==> config.mk <==
export PLATFORM = asap7
export DESIGN_NAME = node_arbiter
export DESIGN_NICKNAME = d
export VERILOG_FILES = /design/src/rtl/node_arbiter.sv
export SDC_FILE = /design/constraint.sdc
export NUM_CORES = 1
export LEC_CHECK = 0
export CAP_MARGIN = 15
export CORE_UTILIZATION = 30
export CORNER = BC
export CTS_CLUSTER_DIAMETER = 10
export DETAILED_ROUTE_END_ITERATION = 8
export DONT_BUFFER_PORTS = 1
export PLACE_DENSITY_LB_ADDON = 0.05
export SLEW_MARGIN = 15
export SYNTH_ARGS = -nofsm -noshare
export SYNTH_HDL_FRONTEND = slang
export SYNTH_SLANG_ARGS = --single-unit
==> constraint.sdc <==
# times in ps, capacitances in fF
create_clock -name clk -period 230 [get_ports clk]
set_clock_uncertainty 5 [all_clocks]
set_input_delay 34.5 -clock clk [delete_from_list [all_inputs] [get_ports clk]]
set_output_delay 34.5 -clock clk [all_outputs]
set_load 3 [all_outputs]
==> src/rtl/node_arbiter.sv <==
// ----------------------------------------------------------------------------
// node_arbiter
//   Four-input round-robin arbiter that issues a selection token to a merge
//   stage, waits for the merged packet to complete downstream, and aborts
//   with an error pulse if completion does not arrive in time.
//   Revision: 1.0
// ----------------------------------------------------------------------------
`default_nettype none

module node_arbiter #(
  parameter int TIMEOUT_CYC = 255,
  parameter int CTRL_W      = 3
) (
  input  logic              clk,
  input  logic              rst_n,
  input  logic [3:0]        req,
  output logic [CTRL_W-1:0] ctrl_data,
  output logic              ctrl_valid,
  input  logic              ctrl_ready,
  input  logic              xfer_done,
  output logic [3:0]        grant,
  output logic              busy,
  output logic              err_timeout,
  output logic              err_spurious
);

  // Counter must be able to hold TIMEOUT_CYC itself (it saturates there).
  localparam int CNT_W = (TIMEOUT_CYC > 0) ? $clog2(TIMEOUT_CYC + 1) : 1;

  typedef enum logic [1:0] {
    S_IDLE  = 2'd0,
    S_OFFER = 2'd1,
    S_WAIT  = 2'd2
  } state_t;

  state_t           state;
  logic [1:0]       ptr;
  logic [1:0]       winner;
  logic [CNT_W-1:0] cnt;
  logic [1:0]       pick;
  logic             tmo_hit;

  // Round-robin pick: scan from ptr upward; walking offsets high-to-low lets
  // the lowest matching offset overwrite the result last.
  always_comb begin
    pick = ptr;
    for (int i = 3; i >= 0; i--) begin
      if (req[ptr + 2'(i)]) begin
        pick = ptr + 2'(i);
      end
    end
  end

  // Timeout fires on the WAIT edge that would bring the count up to the limit.
  always_comb begin
    tmo_hit = (TIMEOUT_CYC != 0) && ((int'(cnt) + 1) >= TIMEOUT_CYC);
  end

  // Arbitration FSM with all outputs registered.
  always_ff @(posedge clk or negedge rst_n) begin
    if (!rst_n) begin
      state        <= S_IDLE;
      ptr          <= 2'd0;
      winner       <= 2'd0;
      cnt          <= '0;
      ctrl_data    <= '0;
      ctrl_valid   <= 1'b0;
      grant        <= 4'b0000;
      busy         <= 1'b0;
      err_timeout  <= 1'b0;
      err_spurious <= 1'b0;
    end else begin
      err_timeout  <= 1'b0;
      // Completion is only meaningful while waiting for it.
      err_spurious <= xfer_done && (state != S_WAIT);
      case (state)
        S_IDLE: begin
          if (|req) begin
            winner     <= pick;
            ctrl_data  <= CTRL_W'(pick);
            grant      <= 4'b0001 << pick;
            ctrl_valid <= 1'b1;
            busy       <= 1'b1;
            state      <= S_OFFER;
          end
        end
        S_OFFER: begin
          // Token stays committed regardless of req until the merge accepts.
          if (ctrl_ready) begin
            ctrl_valid <= 1'b0;
            cnt        <= '0;
            state      <= S_WAIT;
          end
        end
        S_WAIT: begin
          if (xfer_done) begin
            ptr   <= winner + 2'd1;
            grant <= 4'b0000;
            busy  <= 1'b0;
            state <= S_IDLE;
          end else if (tmo_hit) begin
            err_timeout <= 1'b1;
            ptr         <= winner + 2'd1;
            grant       <= 4'b0000;
            busy        <= 1'b0;
            state       <= S_IDLE;
          end else if (int'(cnt) < TIMEOUT_CYC) begin
            cnt <= cnt + 1'b1;
          end
        end
        default: begin
          state <= S_IDLE;
        end
      endcase
    end
  end

endmodule

`default_nettype wire

==> results of run 1 <==
[layout make-up]
| cell class | instances | area (µm²) | area share, % |
|---|---|---|---|
| clock buffers | 3 | 0.219 | 1.04 |
| flip-flops and latches | 22 | 8.34 | 39.7 |
| multi-input cells | 77 | 8.34 | 39.7 |
| well taps | 56 | 1.63 | 7.77 |
| tie cells | 23 | 1.01 | 4.79 |
| inverters | 23 | 1.01 | 4.79 |
| repair buffers | 6 | 0.481 | 2.29 |
[power breakdown]
part / total (mW) / internal, mW / switching (mW)
logic: 0.309 / 0.134 / 0.175
registers: 0.246 / 0.198 / 0.0484
clock network: 0.0614 / 0.0180 / 0.0435
total: 0.616 / 0.350 / 0.266
[synth_stat cells (all sizes together)]
cell type / number
BUF: 4
AND3: 4
TIELO: 1
AOI22: 1
OA211: 3
AO32: 2
AND2: 4
NAND2: 7
AOI21: 5
OA22: 1
OR5: 2
AO21: 8
XNOR2: 1
OR4: 3
OA31: 1
AO22: 2
XOR2: 1
TIEHI: 1
OA21: 6
OA33: 1
OR2: 2
INV: 23
DFFASRHQN: 22
OR3: 7
NOR2: 5
AND4: 1
OAI22: 1
AO221: 2
OAI21: 7
[critical path, cell delays in order, from the launching register on]
cell	delay [ps]
DFFASRHQNx1	58
OR5x2	50
OA211x2	28
OA22x2	32
AND4x1	18
AO21x2	17
[cells by family (layout without fill, tap and decap cells)]
logic type,count (synthesis),count (layout)
AND/OR/NAND/NOR,35,35
flip-flops,22,22
XOR/XNOR,2,2
other,2,23
AO/OA/AOI/OAI,40,40
buffers and inverters,27,32
[routing by layer]
metal,global-route usage (%),up-vias
M5,1.79,0
M7,0,-
M3,8.44,41
M1,-,469
M4,1.51,13
M2,10.7,712
M6,0,0
[layout by cell type (no fill, tap or decap), types with 2 or more instances in the layout]
master and n:
AND2x2 4, AND3x1 4, AO21x1 7, AO221x1 2
AO22x1 2, AO32x1 2, AOI21x1 5, BUFx2 6
BUFx3 3, DFFASRHQNx1 22, INVx1 23, NAND2x1 7
NOR2x1 5, OA211x2 3, OA21x2 6, OAI21x1 7
OR2x4 2, OR3x1 5, OR3x4 2, OR4x1 2
TIEHIx1 22
[metrics by stage]
step           power, mW  hold WS [ps]  setup slack [ps]  cell area [µm²]  utilization, %
6_report           0.616          5.61              18.3             21.0            36.0
5_1_grt            0.644          3.67              15.7             21.0            36.0
4_1_cts            0.623         0.791              18.2             21.0            35.9
3_5_place_dp       0.558          13.2              21.9             20.6            35.3
3_3_place_gp       0.557          13.1              23.8             20.6            35.3
2_1_floorplan      0.541          12.6              27.2             19.2               -
[flip-flops by register name, indices dropped and copies added, names as in the netlist]
| signal | flops |
|---|---|
| cnt | 8 |
| grant | 4 |
| ptr | 2 |
| state | 2 |
| winner | 2 |
| busy | 1 |
| ctrl_valid | 1 |
| err_spurious | 1 |
| err_timeout | 1 |
[worst paths after layout]
check | from | endpoint | slack, ps | depth (start not counted)
worst min-delay path | xfer_done | err_spurious$_DFF_PN0_ | 6 | 2
min in group asynchronous | rst_n | cnt[5]$_DFFE_PN0P_ | 10 | 2
max in group asynchronous | rst_n | err_timeout$_DFF_PN0_ | 187 | 2
worst max-delay path | cnt[1]$_DFFE_PN0P_ | cnt[3]$_DFFE_PN0P_ | 18 | 5
worst min register to register | ctrl_valid$_DFFE_PN0P_ | ctrl_valid$_DFFE_PN0P_ | 34 | 1
worst max register to register | cnt[1]$_DFFE_PN0P_ | cnt[3]$_DFFE_PN0P_ | 18 | 5
==> impl_metrics.env, run 1 <==
export IMPL_status="finished clean"
export IMPL_synthAdderAreaFrac_pct=0
export IMPL_grt_pass1_wl_um=566
export IMPL_cp_data_arrival_time_ps=241
export IMPL_syn_avg_cell_area_um2=0.143
export IMPL_cp_end_kind="flop"
export IMPL_postCtsSetupBuffers=0
export IMPL_crit_type="flop to flop"
export IMPL_slew_viol_final=0
export IMPL_path_max_fanout=8
export IMPL_row_count=28
export IMPL_clk_pin_slew_ps=27
export IMPL_grt_pass1_vias=1163
export IMPL_grt_setup_unrepaired="no"
export IMPL_worst_ep_required_time_ps=259
export IMPL_power_density_nw_per_um2=29300
export IMPL_wl_um=342
export IMPL_synth_top_area_share_pct=45.7
export IMPL_clockRootBuffer="BUFx2"
export IMPL_vias=1235
export IMPL_synthXorXnorAreaFrac_pct=1.76
export IMPL_yosysTopAreaCell="DFFASRHQNx1"
export IMPL_synth_cell_types=34
export IMPL_final_net_count=164
export IMPL_insertion_delay_ps=35
export IMPL_n_antenna_cell=0
export IMPL_yosys_register_bits=22
export IMPL_drive_gt1_share_pct=22.1
export IMPL_coreArea_um2=58.4
export IMPL_areaGrowthSynthToFinish_pct=15.2
export IMPL_max_clock_freq_mhz=4720
export IMPL_instances_no_fill=210
export IMPL_synthSimpleGateAreaFrac_pct=18.4
export IMPL_synth_seq_area_share_pct=45.7
export IMPL_cts_buffers=3
export IMPL_cts_tree="built"
export IMPL_grt_overflow=0
export IMPL_yosys_warnings=1
export IMPL_initial_utilization_pct=31.3
export IMPL_viasPerCell=5.88
export IMPL_dp_cells=204
export IMPL_period_share_pct=92.0
export IMPL_m2Wirelength_um=150
export IMPL_port_buffers=0
export IMPL_cts_buffer_depth=2
export IMPL_fillers=307
export IMPL_routabilityCongestion=0.505
export IMPL_ant_nets=0
export IMPL_setup_tns_ps=0
export IMPL_cts_resized=0
export IMPL_routed_wl_m4_um=20
export IMPL_detailed_place_hpwl_um=258
export IMPL_min_path_type="primary input to flop"
export IMPL_finalHoldViolCount=0
export IMPL_post_route_min_period_ps=212
export IMPL_mappedNetlistArea_um2=18.3
export IMPL_drtPass1Iterations=4
export IMPL_die_h_um=9.80
export IMPL_die_w_um=9.80
export IMPL_peakVddDrop_v=0.00417
export IMPL_worst_pin_slew_ps=82.2
export IMPL_cts_max_level=1
export IMPL_synth_comb_area_leader="compound AO/OA/AOI/OAI gates"
export IMPL_drv_cap=0
export IMPL_syn_inst=128
export IMPL_grt_max_degree=23
export IMPL_drc=0
export IMPL_relSlewSlack_pct=74.3
export IMPL_setup_viol=0
export IMPL_fp_dieArea_um2=96.0
export IMPL_synth_compound_area_share_pct=25.6
export IMPL_synth_area_top_cells="DFFASRHQNx1 (46%), INVx1 (5.5%), OAI21x1 (4.5%), AO21x1 (3.4%), NAND2x1 (3.4%)"
export IMPL_grt_usage_pct=4.58
export IMPL_start_kind="flop"
export IMPL_routedWlPerCell_um=1.63
export IMPL_num_io_pins=19
export IMPL_top_layer="M5"
export IMPL_clkSinkCount=22
export IMPL_wl_m3_um=156
export IMPL_hold_buffers=2
export IMPL_leakagePower_nw=9.07
export IMPL_drtIter0Drc=18
Power figures use the tool's default switching activity.
==> run 2, diff against run 1 <==
--- a/config.mk
+++ b/config.mk
@@ -12,6 +12,7 @@
 export DETAILED_ROUTE_END_ITERATION = 8
 export DONT_BUFFER_PORTS = 1
 export PLACE_DENSITY_LB_ADDON = 0.05
+export REMOVE_ABC_BUFFERS = 1
 export SLEW_MARGIN = 15
 export SYNTH_ARGS = -nofsm -noshare
 export SYNTH_HDL_FRONTEND = slang
==> constraint.sdc (replaced) <==
# times in ps, capacitances in fF
create_clock -name clk -period 230 [get_ports clk]
set_clock_uncertainty 5 [all_clocks]
set_input_delay 46 -clock clk [delete_from_list [all_inputs] [get_ports clk]]
set_output_delay 46 -clock clk [all_outputs]
set_load 3 [all_outputs]
==> impl_metrics.env, run 2 (synthesis results as in run 1) <==
export IMPL_n_antenna_cell=0
export IMPL_hp_start="xfer_done"
export IMPL_worst_path_stages=5
export IMPL_reg_top3="cnt (8), grant (4)"
export IMPL_final_common_cell="INVx1"
export IMPL_status="finished clean"
export IMPL_grt_pass1_vias=1088
export IMPL_worst_ep_required_time_ps=250
export IMPL_cts_resized=0
export IMPL_areaGrowthSynthToFinish_pct=14.9
export IMPL_routabilityCongestion=0.515
export IMPL_setup_viol=0
export IMPL_peakVddDrop_v=0.00502
export IMPL_critPathLaunch="cnt[1]$_DFFE_PN0P_"
export IMPL_largest_reg_flops=8
export IMPL_finalHoldViolCount=0
export IMPL_insertion_delay_ps=35
export IMPL_reg2reg_depth=5
export IMPL_clockRootBuffer="BUFx2"
export IMPL_drtIter0Drc=18
export IMPL_grt_setup_unrepaired="no"
export IMPL_drive_gt1_share_pct=21.6
export IMPL_period_share_pct=91.7
export IMPL_r2r_slack_ps=19
export IMPL_routedWlPerCell_um=1.58
export IMPL_die_w_um=9.80
export IMPL_drtPass1Iterations=3
export IMPL_cts_buffers=3
export IMPL_cts_buffer_depth=2
export IMPL_r2r_end="cnt[3]$_DFFE_PN0P_"
export IMPL_clkSinkCount=22
export IMPL_postCtsSetupBuffers=0
export IMPL_port_buffers=0
export IMPL_ant_nets=0
export IMPL_path_cells="OR5x2 -> OA211x2 -> OA22x2 -> OAI21x1 -> AO21x2"
export IMPL_row_count=28
export IMPL_crit_type="flop to flop"
export IMPL_post_route_min_period_ps=211
export IMPL_largest_register="cnt"
export IMPL_cts_max_level=1
export IMPL_vias=1227
export IMPL_start_kind="flop"
export IMPL_crit_family="compound AO/OA/AOI/OAI gates"
export IMPL_wl_um=331
export IMPL_grt_overflow=0
export IMPL_worst_pin_slew_ps=72.3
export IMPL_initial_utilization_pct=31.3
export IMPL_path_buf_inv=0
export IMPL_grt_usage_pct=4.38
export IMPL_min_path_type="primary input to flop"
export IMPL_utilization_pct=35.9
export IMPL_rr_startpoint="cnt[1]$_DFFE_PN0P_"
export IMPL_drc=0
export IMPL_cp_slowest_cell="DFFASRHQNx1"
export IMPL_die_h_um=9.80
export IMPL_path_max_fanout=8
export IMPL_relSlewSlack_pct=77.4
export IMPL_cts_tree="built"
export IMPL_leakagePower_nw=9.05
export IMPL_endpoint="cnt[3]$_DFFE_PN0P_"
export IMPL_fillers=289
export IMPL_fp_dieArea_um2=96.0
export IMPL_power_density_nw_per_um2=29600
export IMPL_final_net_count=163
export IMPL_clk_pin_slew_ps=27
export IMPL_coreArea_um2=58.4
export IMPL_detailed_place_hpwl_um=253
export IMPL_grt_max_degree=23
export IMPL_max_stage_delay_ps=58
export IMPL_drv_cap=0
export IMPL_grt_pass1_wl_um=542
export IMPL_num_io_pins=19
export IMPL_viasPerCell=5.87
export IMPL_cp_end_kind="flop"
export IMPL_cp_data_arrival_time_ps=231
export IMPL_slew_viol_final=0
export IMPL_setup_tns_ps=0
export IMPL_final_cell_mix="INVx1 (23), DFFASRHQNx1 (22), TIEHIx1 (22)"
export IMPL_max_clock_freq_mhz=4740
==> run 2: repair_timing <==
| action | 4_1_cts | 5_1_grt |
|---|---|---|
| hold endpoints to repair | 22 | 0 |
| hold buffers | 1 | 0 |
| endpoints found under the setup margin | 0 | 0 |
==> run 2: final cells by class <==
cell class	count	area [µm²]	area share (%)
well taps	56	1.63	7.79
inverters	23	1.01	4.80
flip-flops and latches	22	8.34	39.8
tie cells	23	1.01	4.80
repair buffers	5	0.423	2.02
multi-input cells	77	8.34	39.8
clock buffers	3	0.219	1.04
==> run 2: stage by stage <==
stage | instances | area (µm²) | total power [mW] | worst slack (ps) | hold slack, ps
finish | 209 | 21.0 | 0.620 | 19.0 | 3.02
global route | 209 | 21.0 | 0.647 | 14.8 | 1.54
CTS | 209 | 21.0 | 0.626 | 19.5 | 2.29
detailed placement | 205 | 20.7 | 0.562 | 21.7 | 24.7
global placement | 205 | 20.7 | 0.561 | 24.0 | 24.7
floorplan | 145 | 18.7 | 0.516 | 30.2 | 24.1
==> run 2: worst min-delay path by stage <==
stage | endpoint | slack [ps] | cells past startpoint
6_report | err_spurious$_DFF_PN0_ | 3 | 1
3_5_place_dp | cnt[2]$_DFFE_PN0P_ | 25 | 0
4_1_cts | err_spurious$_DFF_PN0_ | 2 | 1
5_1_grt | err_spurious$_DFF_PN0_ | 2 | 1
2_1_floorplan | busy$_DFFE_PN0P_ | 24 | 0
3_3_place_gp | cnt[2]$_DFFE_PN0P_ | 25 | 0
==> run 2: worst register-to-register path, stage by stage (launching register included) <==
cell and delay (ps):
DFFASRHQNx1 58, OR5x2 50, OA211x2 28, OA22x2 31, OAI21x1 12, AO21x2 17
==> run 2: layer usage <==
metal  GRT usage, %  up-vias  routed length (µm)
M4             1.80       15                  29
M7                0        -                   0
M3             7.86       64                 155
M1                -      467                   -
M5             1.62        0                  12
M6                0        0                   0
M2             10.2      681                 134
==> run 2: power breakdown <==
group	switching (mW)	internal (mW)	total (mW)
clock network	0.0427	0.0179	0.0607
registers	0.0443	0.198	0.242
logic	0.180	0.138	0.317
total	0.267	0.354	0.620
==> run 3, diff against run 2 <==
--- a/config.mk
+++ b/config.mk
@@ -11,7 +11,6 @@
 export CTS_CLUSTER_DIAMETER = 10
 export DETAILED_ROUTE_END_ITERATION = 8
 export DONT_BUFFER_PORTS = 1
-export PLACE_DENSITY_LB_ADDON = 0.05
 export REMOVE_ABC_BUFFERS = 1
 export SLEW_MARGIN = 15
 export SYNTH_ARGS = -nofsm -noshare
==> impl_metrics.env, run 3 (synthesis results as in run 1) <==
export IMPL_cp_end_kind="flop"
export IMPL_viasPerCell=5.83
export IMPL_instances_no_fill=209
export IMPL_areaGrowthSynthToFinish_pct=14.7
export IMPL_grt_max_degree=23
export IMPL_slew_viol_final=0
export IMPL_wl_um=330
export IMPL_ant_nets=0
export IMPL_n_antenna_cell=0
export IMPL_die_w_um=9.80
export IMPL_top_usage_layer="M3"
export IMPL_relSlewSlack_pct=77.4
export IMPL_crit_type="flop to flop"
export IMPL_grt_setup_unrepaired="no"
export IMPL_pwr_share_clk_pct=11.0
export IMPL_swShare_pct=43.5
export IMPL_leakagePower_nw=8.95
export IMPL_cts_buffer_depth=2
export IMPL_hold_slack_ps=2.40
export IMPL_vias=1218
export IMPL_setup_ws_ps=18.1
export IMPL_status="finished clean"
export IMPL_insertion_delay_ps=36
export IMPL_cts_tree="built"
export IMPL_port_buffers=0
export IMPL_grtUsagem2_pct=8.61
export IMPL_drtPass1Iterations=3
export IMPL_row_count=28
export IMPL_initial_utilization_pct=31.3
export IMPL_grtUsagem3_pct=10.0
export IMPL_grt_usage_pct=4.44
export IMPL_largest_register="cnt"
export IMPL_power_density_nw_per_um2=29500
export IMPL_drc=0
export IMPL_fillers=291
export IMPL_r2r_slack_ps=18
export IMPL_drtIter0Drc=27
export IMPL_dp_slack_ps=21.2
export IMPL_grt_overflow=0
export IMPL_grt_pass1_vias=1208
export IMPL_routabilityCongestion=0.523
export IMPL_fp_dieArea_um2=96.0
export IMPL_worst_pin_slew_ps=72.3
export IMPL_start_kind="flop"
export IMPL_final_common_cell="INVx1"
export IMPL_path_max_fanout=8
export IMPL_power_uw=618
export IMPL_largest_reg_flops=8
export IMPL_m4_usage_pct=1.89
export IMPL_final_net_count=162
export IMPL_worst_ep_required_time_ps=251
export IMPL_drive_gt1_share_pct=21.6
export IMPL_cp_data_arrival_time_ps=233
export IMPL_multi_input_area_um2=8.34
export IMPL_clkSinkCount=22
export IMPL_routedWlPerCell_um=1.58
export IMPL_cts_buffers=3
export IMPL_clk_pin_slew_ps=30
export IMPL_grt_pass1_wl_um=565
export IMPL_reg_top3="cnt (8), grant (4)"
export IMPL_regArea_um2=8.34
export IMPL_cts_max_level=1
export IMPL_period_share_pct=92.1
export IMPL_cts_resized=0
export IMPL_utilization_pct=35.9
export IMPL_design_area_um2=20.9
export IMPL_coreArea_um2=58.4
export IMPL_power_internal_uw=349
export IMPL_power_switching_uw=269
export IMPL_p_comb_share_pct=48.8
export IMPL_drv_cap=0
export IMPL_detailed_place_hpwl_um=264
export IMPL_clockRootBuffer="BUFx2"
export IMPL_final_cell_mix="INVx1 (23), DFFASRHQNx1 (22), TIEHIx1 (22)"
export IMPL_dpl_cell_area_um2=20.5
export IMPL_dp_cells=203
export IMPL_setup_viol=0
export IMPL_min_path_type="primary input to flop"
export IMPL_finalHoldViolCount=0
export IMPL_num_io_pins=19
export IMPL_sequentialPowerShare_pct=40.2
export IMPL_max_clock_freq_mhz=4720
export IMPL_setup_tns_ps=0
export IMPL_die_h_um=9.80
export IMPL_post_route_min_period_ps=212
export IMPL_peakVddDrop_v=0.00433
## run 3: layer usage
layer	wire, µm	up-vias
M7	0	-
M6	0	0
M5	8	0
M4	27	13
M3	178	60
M2	116	679
M1	-	466
## run 3: what timing repair did
| action | in CTS | in global routing |
|---|---|---|
| hold endpoints to repair | 22 | 1 |
| hold buffers | 1 | 1 |
| setup buffers | 0 | 0 |
## run 3: worst paths after layout
check | cells past startpoint | to | startpoint
max | 5 | cnt[3]$_DFFE_PN0P_ | cnt[1]$_DFFE_PN0P_
min | 2 | err_timeout$_DFF_PN0_ | xfer_done
max reg2reg | 5 | cnt[3]$_DFFE_PN0P_ | cnt[1]$_DFFE_PN0P_
min reg2reg | 1 | ctrl_valid$_DFFE_PN0P_ | ctrl_valid$_DFFE_PN0P_
max in group asynchronous | 1 | cnt[5]$_DFFE_PN0P_ | rst_n
min in group asynchronous | 1 | cnt[2]$_DFFE_PN0P_ | rst_n
## run 3: final cells by class
type                       count  share of cell area, %
sequential                    22                   39.8
multi-input combinational     77                   39.8
tap                           56                   7.80
inverter                      23                   4.81
tie                           23                   4.81
timing repair buffer           4                   1.53
clock buffer                   3                   1.04
clock inverter                 1                  0.348
## run 3: worst max-delay path, cell delays in order, from the launching register on
cell	delay, ps
DFFASRHQNx1	59
OR5x2	50
OA211x2	27
OA22x2	32
OAI21x1	9
AO21x2	17
## run 3: power by group through the flow
stage	combinational (mW)	clock, mW	sequential, mW
detailed placement	0.301	0	0.253
finish	0.302	0.0678	0.249
CTS	0.305	0.0689	0.249
floorplan	0.265	0	0.251
global placement	0.297	0	0.252
global route	0.320	0.0723	0.253
